===== config.mk =====
export PLATFORM = asap7
export DESIGN_NAME = yontem4_pipelined_subtractor
export DESIGN_NICKNAME = d
export VERILOG_FILES = /design/src/rtl/yontem_pkg.sv /design/src/rtl/csel_slice.sv /design/src/rtl/yontem4_pipelined_subtractor.sv
export SDC_FILE = /design/constraint.sdc
export NUM_CORES = 1
export LEC_CHECK = 0
export BUFFER_PORTS_ARGS = -buffer_cell BUFx2_ASAP7_75t_R
export CORE_ASPECT_RATIO = 1.4
export CORE_MARGIN = 1
export CORE_UTILIZATION = 51
export CORNER = BC
export DETAILED_ROUTE_END_ITERATION = 8
export PLACE_DENSITY = 0.73
export SYNTH_ARGS = -nofsm -noshare
export SYNTH_HDL_FRONTEND = slang
export SYNTH_HIERARCHICAL = 1
export SYNTH_MINIMUM_KEEP_SIZE = 0
export SYNTH_SLANG_ARGS = --single-unit

===== constraint.sdc =====
# times in ps, capacitances in fF
create_clock -name clk_i -period 650 [get_ports clk_i]
set_clock_uncertainty 20 [all_clocks]
set_input_delay 65 -clock clk_i [delete_from_list [all_inputs] [get_ports clk_i]]
set_output_delay 65 -clock clk_i [all_outputs]
set_load 0.5 [all_outputs]

===== src/rtl/yontem_pkg.sv =====
// rtl/yontem_pkg.sv - shared constants, stage payload and slice helper for the pipelined subtractor
package yontem_pkg;

  localparam int WIDTH_C  = 64;
  localparam int SLICE_C  = 16;
  localparam int STAGES_C = WIDTH_C / SLICE_C;

  // One pipeline rank: finished low slices in res, full skewed operands
  // (b already inverted), carry into the next slice and the operand signs.
  typedef struct packed {
    logic               valid;
    logic [WIDTH_C-1:0] res;
    logic [WIDTH_C-1:0] a;
    logic [WIDTH_C-1:0] b;
    logic               carry;
    logic               sign_a;
    logic               sign_b;
  } stage_t;

  function automatic int slice_lo(input int k, input int w);
    return k * w;
  endfunction

endpackage


===== src/rtl/csel_slice.sv =====
// rtl/csel_slice.sv - combinational carry-select slice: two ripple sums, late carry-in mux
module csel_slice #(
  parameter int SLICE = 16
) (
  input  logic [SLICE-1:0] i_a,
  input  logic [SLICE-1:0] i_b,
  input  logic             i_sel,
  output logic [SLICE-1:0] o_sum,
  output logic             o_cout
);

  logic [SLICE:0]   w_c0;
  logic [SLICE:0]   w_c1;
  logic [SLICE-1:0] w_s0;
  logic [SLICE-1:0] w_s1;

  always_comb begin
    w_c0    = '0;
    w_c1    = '0;
    w_s0    = '0;
    w_s1    = '0;
    w_c1[0] = 1'b1;
    for (int i = 0; i < SLICE; i++) begin
      w_s0[i]   = i_a[i] ^ i_b[i] ^ w_c0[i];
      w_c0[i+1] = (i_a[i] & i_b[i]) | (w_c0[i] & (i_a[i] ^ i_b[i]));
      w_s1[i]   = i_a[i] ^ i_b[i] ^ w_c1[i];
      w_c1[i+1] = (i_a[i] & i_b[i]) | (w_c1[i] & (i_a[i] ^ i_b[i]));
    end
  end

  assign o_sum  = i_sel ? w_s1 : w_s0;
  assign o_cout = i_sel ? w_c1[SLICE] : w_c0[SLICE];

endmodule


===== src/rtl/yontem4_pipelined_subtractor.sv =====
// rtl/yontem4_pipelined_subtractor.sv - 4-stage carry-select subtractor with valid/ready handshake
module yontem4_pipelined_subtractor
  import yontem_pkg::*;
#(
  parameter int WIDTH = WIDTH_C,
  parameter int SLICE = SLICE_C
) (
  input  logic             clk_i,
  input  logic             rst_i,
  input  logic [WIDTH-1:0] num1_i,
  input  logic [WIDTH-1:0] num2_i,
  input  logic             valid_i,
  output logic             ready_o,
  output logic [WIDTH-1:0] diff_o,
  output logic             borrow_o,
  output logic             overflow_o,
  output logic             valid_o,
  input  logic             ready_i
);

  localparam int STAGES = WIDTH / SLICE;

  // r_stg[k] feeds the slice-k adder; the output registers form the last rank.
  stage_t           r_stg [STAGES];
  stage_t           w_nxt [STAGES];
  logic [SLICE-1:0] w_sum [STAGES];
  logic             w_cout[STAGES];

  logic             r_valid;
  logic [WIDTH-1:0] r_diff;
  logic             r_borrow;
  logic             r_ovf;
  logic             w_adv;

  assign w_adv   = ~r_valid | ready_i;
  assign ready_o = w_adv;

  for (genvar k = 0; k < STAGES; k++) begin : g_slice
    logic w_cin;
    if (k == 0) begin : g_first
      assign w_cin = 1'b1;
    end else begin : g_rest
      assign w_cin = r_stg[k].carry;
    end

    csel_slice #(.SLICE(SLICE)) u_slice (
      .i_a   (r_stg[k].a[slice_lo(k, SLICE) +: SLICE]),
      .i_b   (r_stg[k].b[slice_lo(k, SLICE) +: SLICE]),
      .i_sel (w_cin),
      .o_sum (w_sum[k]),
      .o_cout(w_cout[k])
    );
  end

  always_comb begin
    for (int k = 0; k < STAGES; k++) begin
      w_nxt[k]                                   = r_stg[k];
      w_nxt[k].res[slice_lo(k, SLICE) +: SLICE] = w_sum[k];
      w_nxt[k].carry                             = w_cout[k];
    end
  end

  always_ff @(posedge clk_i) begin
    if (rst_i) begin
      for (int k = 0; k < STAGES; k++) begin
        r_stg[k] <= '0;
      end
      r_valid  <= 1'b0;
      r_diff   <= '0;
      r_borrow <= 1'b0;
      r_ovf    <= 1'b0;
    end else if (w_adv) begin
      r_stg[0] <= '{valid:  valid_i,
                    res:    '0,
                    a:      num1_i,
                    b:      ~num2_i,
                    carry:  1'b1,
                    sign_a: num1_i[WIDTH-1],
                    sign_b: num2_i[WIDTH-1]};
      for (int k = 1; k < STAGES; k++) begin
        r_stg[k] <= w_nxt[k-1];
      end
      r_valid <= r_stg[STAGES-1].valid;
      // Bubbles leave the result registers untouched.
      if (r_stg[STAGES-1].valid) begin
        r_diff   <= w_nxt[STAGES-1].res;
        r_borrow <= ~w_nxt[STAGES-1].carry;
        r_ovf    <= (r_stg[STAGES-1].sign_a ^ r_stg[STAGES-1].sign_b) &
                    (w_nxt[STAGES-1].res[WIDTH-1] ^ r_stg[STAGES-1].sign_a);
      end
    end
  end

  assign valid_o    = r_valid;
  assign diff_o     = r_diff;
  assign borrow_o   = r_borrow;
  assign overflow_o = r_ovf;

endmodule


==> impl_metrics.ini, run 1 <==
[routing]
wl_m4_um = 321
vias = 17800
wl_per_cell_um = 1.80
viasPerCell = 6.55
drt_iter0_markers = 731
drtAntennaViolNets = 0
drc = 0
wl_m3_um = 2320
wl_m2_um = 2130
firstDrtPassIters = 4
highest_layer = M5
routed_wl_um = 4900

[status]
status = finished, final reports clean

[clock_tree]
cts_tree = done
htree_levels = 1
cts_made_buffers = 24
post-cts-setup-buffers = 0
clkLatencyLatePin_ps = 73
cts.sinks = 494
cts_buffer_depth = 3
cts-root-buf = BUFx8
path_clk_slew_ps = 15

[worst_setup_path]
endpoint_kind = register
critPathMaxFanout = 3
rrSetupSlack_ps = 29
path_delay_family = adder cells
crit_path_max_incr_delay_ps = 40
path_class = reg -> reg
rr_worst_depth = 36
worstPathArrival_ps = 667
crit_slowest_cell = DFFHQNx1
start_kind = register
timing.rr.end = overflow_o
crit_top_cell = INVx1
critPathRequiredTime_ps = 697
timing.rr.start = r_stg[0][639]
worstPathBufferInverterCount = 17

[timing]
finalSetupViolCount = 0
hold_violations = 0
relSlewSlack_pct = 8.85
period_share_pct = 95.5
min_period_ps = 621
maxSlewViolCount = 0
tightest_slew_ps = 292
finalHoldWorstSlack_ps = 4.99
fmax_ghz = 1.61
rsz0062_at_grt = true

[min_path]
hold_path_startpoint = num2_i[63]
hold_path.class = in -> reg
min_path_cells = 4
min_to = r_stg[0][0]

[finish]
drive_above_1_share_pct = 37.8
nNetsFinal = 2676
fillers = 2853
fin_area_um2 = 328
area_growth_pct = 9.65
num_antenna_cells = 0

[yosys]
yosysWarnings = 36
synth_cell_type_count = 24
syn_inst = 2274
syn_area_per_cell_um2 = 0.132
yosysSeqAreaShare_pct = 48.1
ys_seq_elements = 494
syn_area_um2 = 299

[placed_design]
gp_congestion = 0.525
placed_cell_area_um2 = 308
portBuffers = 199
dp_hpwl_um = 3210

[power]
ir_drop_mv = 3.81
powerDensity_nw_per_um2 = 7120
p_leak_nw = 217

[floorplanning]
die-height_um = 30.7
die-area_um2 = 689
core_um2 = 579
num_rows = 105
start_util_pct = 51.7
ios = 200
fp.dieW_um = 22.5

[global_routing]
grt_max_degree = 219
track_usage_pct = 8.45
grt_first_pass_wirelength_um = 7920
grt_pass1_vias = 16400
grt_overflow_total = 0

[job]
cap_violations = 0
==> area by class of cell <==
| class | count | area, µm² | share of cell area (%) |
|---|---|---|---|
| well taps | 210 | 6.12 | 1.87 |
| clock buffers | 37 | 10.1 | 3.07 |
| multi-input cells | 1162 | 121 | 36.9 |
| tie cells | 2 | 0.0875 | 0.0267 |
| clock inverters | 7 | 0.539 | 0.164 |
| repair buffers | 347 | 26.2 | 7.97 |
| flip-flops and latches | 494 | 144 | 43.9 |
| inverters | 453 | 20.0 | 6.10 |
==> cells by family after synthesis <==
group	after synthesis	share of synthesized area, %
AO/OA/AOI/OAI	494	18.3
XOR/XNOR	8	0.468
adder cells (fa/ha/maj)	64	4.27
buffers and inverters	617	11.4
flip-flops	494	48.1
other	1	0.0146
AND/OR/NAND/NOR	596	17.5
==> stage by stage <==
step | utilization (%) | setup WS (ps) | power [W] | TNS [ps] | instances
final | 56.7 | 29.2 | 0.00234 | 0 | 2712
after global placement | 53.1 | 20.8 | 0.00152 | 0 | 2534
after detailed placement | 53.2 | 20.2 | 0.00152 | 0 | 2535
after floorplan | - | 55.8 | 0.00148 | 0 | 2275
after global routing | 56.7 | -5.62 | 0.00239 | -5.62 | 2712
after CTS | 56.6 | 23.4 | 0.00235 | 0 | 2707
==> report_power, final <==
part | internal [W] | leakage [nW] | switching, W | total [W]
clock | 0.000443 | 10.4 | 0.000392 | 0.000835
sequential | 0.00122 | 80.2 | 0.0000334 | 0.00125
combinational | 0.000141 | 127 | 0.000109 | 0.000250
==> how the worst max path moves through the flow <==
stage | start | to | cells past startpoint
after floorplan | r_stg[0][639] | overflow_o | 36
after global placement | r_stg[0][639] | overflow_o | 36
after detailed placement | r_stg[0][639] | overflow_o | 36
after CTS | r_stg[0][639] | overflow_o | 36
after global routing | r_stg[0][639] | overflow_o | 36
final | r_stg[0][639] | overflow_o | 36
==> worst register-to-register path, delay by kind of cell (launching register included) <==
family	cells	stage delay, ps
fa+ha+maj	16	291
buf+inv	17	204
flops	1	40
simple gates	2	36
compound gates	1	27
==> state kept, by name (all words and copies together) (netlist names) <==
name        cells
valid_o         1
diff_o         64
borrow_o        1
overflow_o      1
r_stg         427
==> timing repair <==
item                                    in CTS  in global routing
hold buffers                               128                  5
resized for setup                            0                  3
endpoints found under the setup margin       0                  1
hold endpoints to repair                   126                  5
==> routing by layer <==
metal  global-route usage [%]  up-vias
M7                          0        -
M6                          0        0
M5                       1.70        0
M4                       1.78      122
M3                       16.4      672
M2                       21.5     9564
M1                          -     7418
==> placed cells by master, fill, tap and decap left out <==
cell      netlist  final
DFFHQNx1      494    494
INVx1         452    448
OA211x2       393    393
NAND2x1       375    375
BUFx2         116    335
AND2x2        150    150
AO21x1         99     99
FAx1           60     60
NOR2x1         49     49
BUFx16f         0     23
OR3x1          16     16
XNOR2x1         8      8
INVx3           1      7
BUFx6f         15      7
BUFx3          14      7
BUFx12          0      5
MAJx2           4      4
INVx2           0      3
BUFx8           0      3
NOR2x2          2      2
AND3x1          2      2
BUFx24          0      2
BUFx4f         18      2
TIEHIx1         1      2
INVx11          0      1
OA21x2          1      1
OR2x2           1      1
AOI21x1         1      1
OR4x1           1      1
INVx5           0      1
==> synthesized netlist by cell type (all sizes together) <==
| cell type | n | area [µm²] |
|---|---|---|
| AND2 | 150 | 13.1 |
| AND3 | 2 | 0.175 |
| AO21 | 99 | 8.66 |
| AOI21 | 1 | 0.117 |
| BUF | 164 | 14.2 |
| DFFHQN | 494 | 144 |
| FA | 60 | 12.2 |
| INV | 453 | 19.8 |
| MAJ | 4 | 0.525 |
| NAND2 | 375 | 32.8 |
| NOR2 | 51 | 4.58 |
| OA21 | 1 | 0.102 |
| OA211 | 393 | 45.8 |
| OR2 | 1 | 0.0875 |
| OR3 | 16 | 1.40 |
| OR4 | 1 | 0.102 |
| TIEHI | 1 | 0.0437 |
| XNOR2 | 8 | 1.40 |
Note: power is estimated with default switching activity, not from simulation.
==> inputs of run 2 (changes only) <==
Settings changed: GPL_TIMING_DRIVEN set to 0.
==> impl_metrics.ini, run 2 (synthesized netlist as in run 1, its figures left out) <==
[status]
status = finished, final reports clean

[worst_setup_path]
worstPathBufferInverterCount = 17
path_class = reg -> reg
start_kind = register
crit_path_end = overflow_o
crit_top_cell = INVx1
rrSetupSlack_ps = 17
critPathRequiredTime_ps = 699
path_delay_family = adder cells
crit_slowest_cell = DFFHQNx1
critPathLaunch = r_stg[0][526]
cp_num_cells = 36
timing.rr.start = r_stg[0][526]
endpoint_kind = register
critPathMaxFanout = 3
timing.rr.end = overflow_o
worstPathArrival_ps = 682
rr_worst_depth = 36
crit_path_max_incr_delay_ps = 40

[routing]
firstDrtPassIters = 4
viasPerCell = 6.94
drtAntennaViolNets = 0
drc = 0
wl_m4_um = 547
vias = 19800
wl_per_cell_um = 2.25
wl_m3_um = 3360
drt_iter0_markers = 373
wl_m2_um = 2400
routed_wl_um = 6440

[min_path]
hold_path.class = in -> reg

[clock_tree]
cts_buffer_depth = 3
htree_levels = 1
clkLatencyLatePin_ps = 76
cts_made_buffers = 24
post-cts-setup-buffers = 0
cts_tree = done
cts.sinks = 494
cts-root-buf = BUFx8
path_clk_slew_ps = 17

[timing]
rsz0062_at_grt = true
tightest_slew_ps = 47.2
finalSetupViolCount = 0
hold_violations = 0
relSlewSlack_pct = 85.3
period_share_pct = 97.3
min_period_ps = 633
fmax_ghz = 1.58
maxSlewViolCount = 0
tns_ps = 0

[finish]
regMostFlops = r_stg
multiInputGateArea_um2 = 121
nNetsFinal = 2824
mostFrequentLayoutCells = DFFHQNx1 (494), BUFx2 (451), INVx1 (449)
fin_cells = 2858
drive_above_1_share_pct = 41.2
fin_util_pct = 58.8
layout_commonest_cell = DFFHQNx1
seq_area_um2 = 144
fillers = 2939
num_antenna_cells = 0
area_growth_pct = 13.6
largest_reg_flops = 427

[power]
powerDensity_nw_per_um2 = 6850
finalPower_w = 0.00233
p_leak_nw = 230
ir_drop_mv = 2.94

[placed_design]
dpl.cell_count = 2684
portBuffers = 199
dp_hpwl_um = 5060
gp_congestion = 0.584

[job]
cap_violations = 0

[global_routing]
track_usage_pct = 11.1
grt_overflow_total = 0
grt_first_pass_wirelength_um = 9710
grt_max_degree = 28
grt_pass1_vias = 18200

[floorplanning]
die-height_um = 30.7
core_um2 = 579
die-area_um2 = 689
fp.dieW_um = 22.5
start_util_pct = 51.7
num_rows = 105
ios = 200
run 2: cell count changes in the layout (fill, tap and decap cells not counted), sizes merged:
| cell | previous run | this run |
|---|---|---|
| BUF | 384 | 532 |
| CKINVDC | 0 | 1 |
| INV | 460 | 457 |
run 2: routing by layer:
metal,vias to the layer above,global-route usage (%),share of wire [%]
M5,0,1.64,2.0
M7,-,0,0
M2,10900,24.9,37
M6,0,0,0
M1,7718,-,-
M4,137,1.85,8.5
M3,1071,25.0,52
run 2: how the worst min path moves through the flow:
stage | start | end | slack (ps) | cells after the start
global placement | r_stg[0][0] | r_stg[0][0] | 30 | 2
detailed placement | r_stg[0][0] | r_stg[0][0] | 31 | 2
global route | num2_i[53] | r_stg[0][56] | 0.1 | 4
CTS | num2_i[28] | r_stg[0][31] | 0.2 | 4
floorplan | r_stg[0][0] | r_stg[0][0] | 29 | 2
finish | num1_i[11] | r_stg[0][78] | 4 | 4
run 2: repair_timing:
item / in CTS / in global routing
setup endpoints to repair: 0 / 1
resized for setup: 0 / 3
hold buffers: 130 / 2
endpoints found under the hold margin: 130 / 2
run 2: power breakdown:
group	switching (W)	internal, W	total, W	leakage (nW)
Combinational	0.000120	0.000142	0.000262	140
Sequential	0.0000329	0.00122	0.00125	80.2
Clock	0.000399	0.000420	0.000819	9.92
run 2: through the flow:
stage	cell area [µm²]	setup slack, ps	hold WS (ps)
detailed placement	320	14.7	30.6
floorplan	299	55.8	29.0
finish	340	17.3	3.63
global route	340	-18.7	0.108
CTS	340	11.7	0.214
global placement	320	19.0	30.3
run 2: area by class of cell:
class	count	share of cell area [%]
multi-input cells	1162	35.6
plain buffers	164	4.19
inverters	453	5.85
flip-flops and latches	494	42.4
clock buffers	37	2.82
clock inverters	5	0.219
tie cells	2	0.0257
well taps	210	1.80
repair buffers	331	7.10
run 2: tightest hold or removal path: stages:
cell and delay, ps:
BUFx2 10, BUFx2 12, AO21x1 13, AND2x2 13
==> inputs of run 3 (changes only) <==
Settings changed: SYNTH_HIERARCHICAL 1 to not set, SYNTH_MINIMUM_KEEP_SIZE 0 to not set, TNS_END_PERCENT set to 30.
==> impl_metrics.ini, run 3 <==
[worst_setup_path]
start_kind = register
crit_path_max_incr_delay_ps = 46
critPathRequiredTime_ps = 698
endpoint_kind = register
crit_top_cell = FAx1
path_class = reg -> reg
worstPathArrival_ps = 685
critPathMaxFanout = 3
crit_slowest_cell = DFFHQNx1

[clock_tree]
cts_buffer_depth = 3
clkLatencyLatePin_ps = 76
htree_levels = 1
cts_made_buffers = 23
cts_tree = done
cts.sinks = 494
cts-root-buf = BUFx8
path_clk_slew_ps = 21

[global_routing]
grt_max_degree = 29
grt_first_pass_wirelength_um = 9680
grt_overflow_total = 0
grt_pass1_vias = 18500
track_usage_pct = 11.1

[placed_design]
portBuffers = 199
dp_hpwl_um = 4880
gp_congestion = 0.576
placed_cell_area_um2 = 314

[timing]
tns_ps = 0
hold_violations = 0
relSlewSlack_pct = 82.4
maxSlewViolCount = 0
tightest_slew_ps = 56.5
fmax_ghz = 1.57
period_share_pct = 98.0
rsz0062_at_grt = true
finalSetupViolCount = 0
min_period_ps = 637

[routing]
drtAntennaViolNets = 0
highest_layer = M5
routed_wl_um = 6310
wl_m3_um = 3250
wl_per_cell_um = 2.27
vias = 19500
wl_m4_um = 632
firstDrtPassIters = 4
drc = 0
viasPerCell = 7.00
drt_iter0_markers = 453
wl_m2_um = 2260

[power]
p_leak_nw = 224
combPwrFrac_pct = 11.0
ir_drop_mv = 3.18
p_seq_share_pct = 54.4
clock_power_share_pct = 34.6
finalPower_w = 0.00230
swShare_pct = 23.5
p_int_w = 0.00176
netSwitchingPower_w = 0.000540
powerDensity_nw_per_um2 = 6890

[yosys]
syn_nets = 2394
syn_inst = 2202
synth_area_leaders = DFFHQNx1 (49%), OA211x2 (17%), NAND2x1 (13%)
synthArstFlopShare_pct = 0
synthTopCellsByCount = DFFHQNx1 (494), NAND2x1 (426), OA211x2 (426)
yosysTopAreaCell = DFFHQNx1
synth.most_common_cell = DFFHQNx1
synth-main-ff-cell = DFFHQNx1
ys_seq_elements = 494
synth_cell_type_count = 23
syn_area_per_cell_um2 = 0.133
synth_top_area_share_pct = 49.1
yosysSeqAreaShare_pct = 49.1
yosysWarnings = 1
syn_area_um2 = 294

[floorplanning]
die-area_um2 = 677
core_um2 = 569
num_rows = 104
start_util_pct = 51.6
fp.dieW_um = 22.3
ios = 200
die-height_um = 30.4

[job]
cap_violations = 0

[finish]
regMostFlops = r_stg
largest_reg_flops = 427
fin_area_um2 = 333
layout_commonest_cell = DFFHQNx1
drive_above_1_share_pct = 41.6
nNetsFinal = 2749
fillers = 2844
area_growth_pct = 13.6
num_antenna_cells = 0
mostFrequentLayoutCells = DFFHQNx1 (494), BUFx2 (465), NAND2x1 (426), OA211x2 (426), INVx1 (415)

[status]
status = finished, final reports clean

[min_path]
hold_path.class = in -> reg
==> run 3: cell types whose count changed in the layout (fill, tap and decap cells not counted), sizes merged, moves of 14 or more <==
cell   change
AND2      -54
NAND2     +51
AO21      -34
INV       -34
OA211     +33
NOR2      -14
OR3       -14
==> run 3: worst max-delay path, delay by kind of cell, from the launching register on <==
kind | cells | cell delay (ps)
and+or+nand+nor | 2 | 37
AOI/OAI and AO/OA | 1 | 30
adders and majority gates | 16 | 303
DFF | 1 | 46
buffers and inverters | 15 | 188
==> run 3: power by group through the flow <==
stage | logic [W] | clock network, W | registers, W
5_1_grt | 0.000266 | 0.000822 | 0.00125
6_report | 0.000254 | 0.000795 | 0.00125
2_1_floorplan | 0.000185 | 0 | 0.00129
3_3_place_gp | 0.000233 | 0 | 0.00129
4_1_cts | 0.000253 | 0.000796 | 0.00125
3_5_place_dp | 0.000235 | 0 | 0.00129
==> run 3: routing by layer <==
layer  up-vias  global-route usage [%]
M4         124                    2.17
M7           -                       0
M2       10700                    24.6
M5           0                    2.15
M6           0                       0
M1        7560                       -
M3        1125                    24.6
==> run 3: final cells by class <==
cell class / instances / area (µm²) / share of cell area [%]
flip-flops and latches: 494 / 144 / 43.2
multi-input cells: 1129 / 119 / 35.7
repair buffers: 330 / 24.1 / 7.23
inverters: 417 / 18.3 / 5.48
plain buffers: 162 / 12.4 / 3.71
clock buffers: 34 / 9.20 / 2.76
well taps: 208 / 6.07 / 1.82
clock inverters: 6 / 0.467 / 0.140
==> run 3: timing repair <==
action | in CTS | in global routing
setup buffers | 2 | 2
gates resized for setup | 0 | 1
hold endpoints to repair | 128 | 0
setup endpoints to repair | 2 | 2
hold buffers | 127 | 0
pin swaps | 7 | 18
==> run 3: metrics by stage <==
stage / instances / utilization [%] / hold WS [ps] / worst slack [ps]
after global placement: 2609 / 55.3 / 29.1 / -30.5
after CTS: 2778 / 58.6 / 0.163 / 1.86
after floorplan: 2202 / - / 23.3 / 19.8
after detailed placement: 2609 / 55.3 / 29.6 / -34.3
final: 2780 / 58.6 / 1.15 / 13.0
after global routing: 2780 / 58.6 / 0.563 / -11.9
==> run 3: worst paths after layout <==
path / depth (start not counted) / slack (ps) / to / start
worst max-delay path: 34 / 13 / overflow_o / r_stg[3][2]
worst min-delay path: 3 / 1 / r_stg[0][19] / num2_i[16]
worst max register to register: 34 / 13 / overflow_o / r_stg[3][2]
worst min register to register: 1 / 23 / valid_o / r_stg[3][195]
==> run 3: cells by family (layout without fill, tap and decap cells) <==
kind of cell | count (synthesis) | in the layout | synth area share (%)
XOR/XNOR | 6 | 6 | 0.328
adder cells (fa/ha/maj) | 63 | 63 | 4.31
buffers and inverters | 579 | 949 | 10.4
flip-flops | 494 | 494 | 49.1
AND/OR/NAND/NOR | 565 | 565 | 16.9
AO/OA/AOI/OAI | 495 | 495 | 19.0
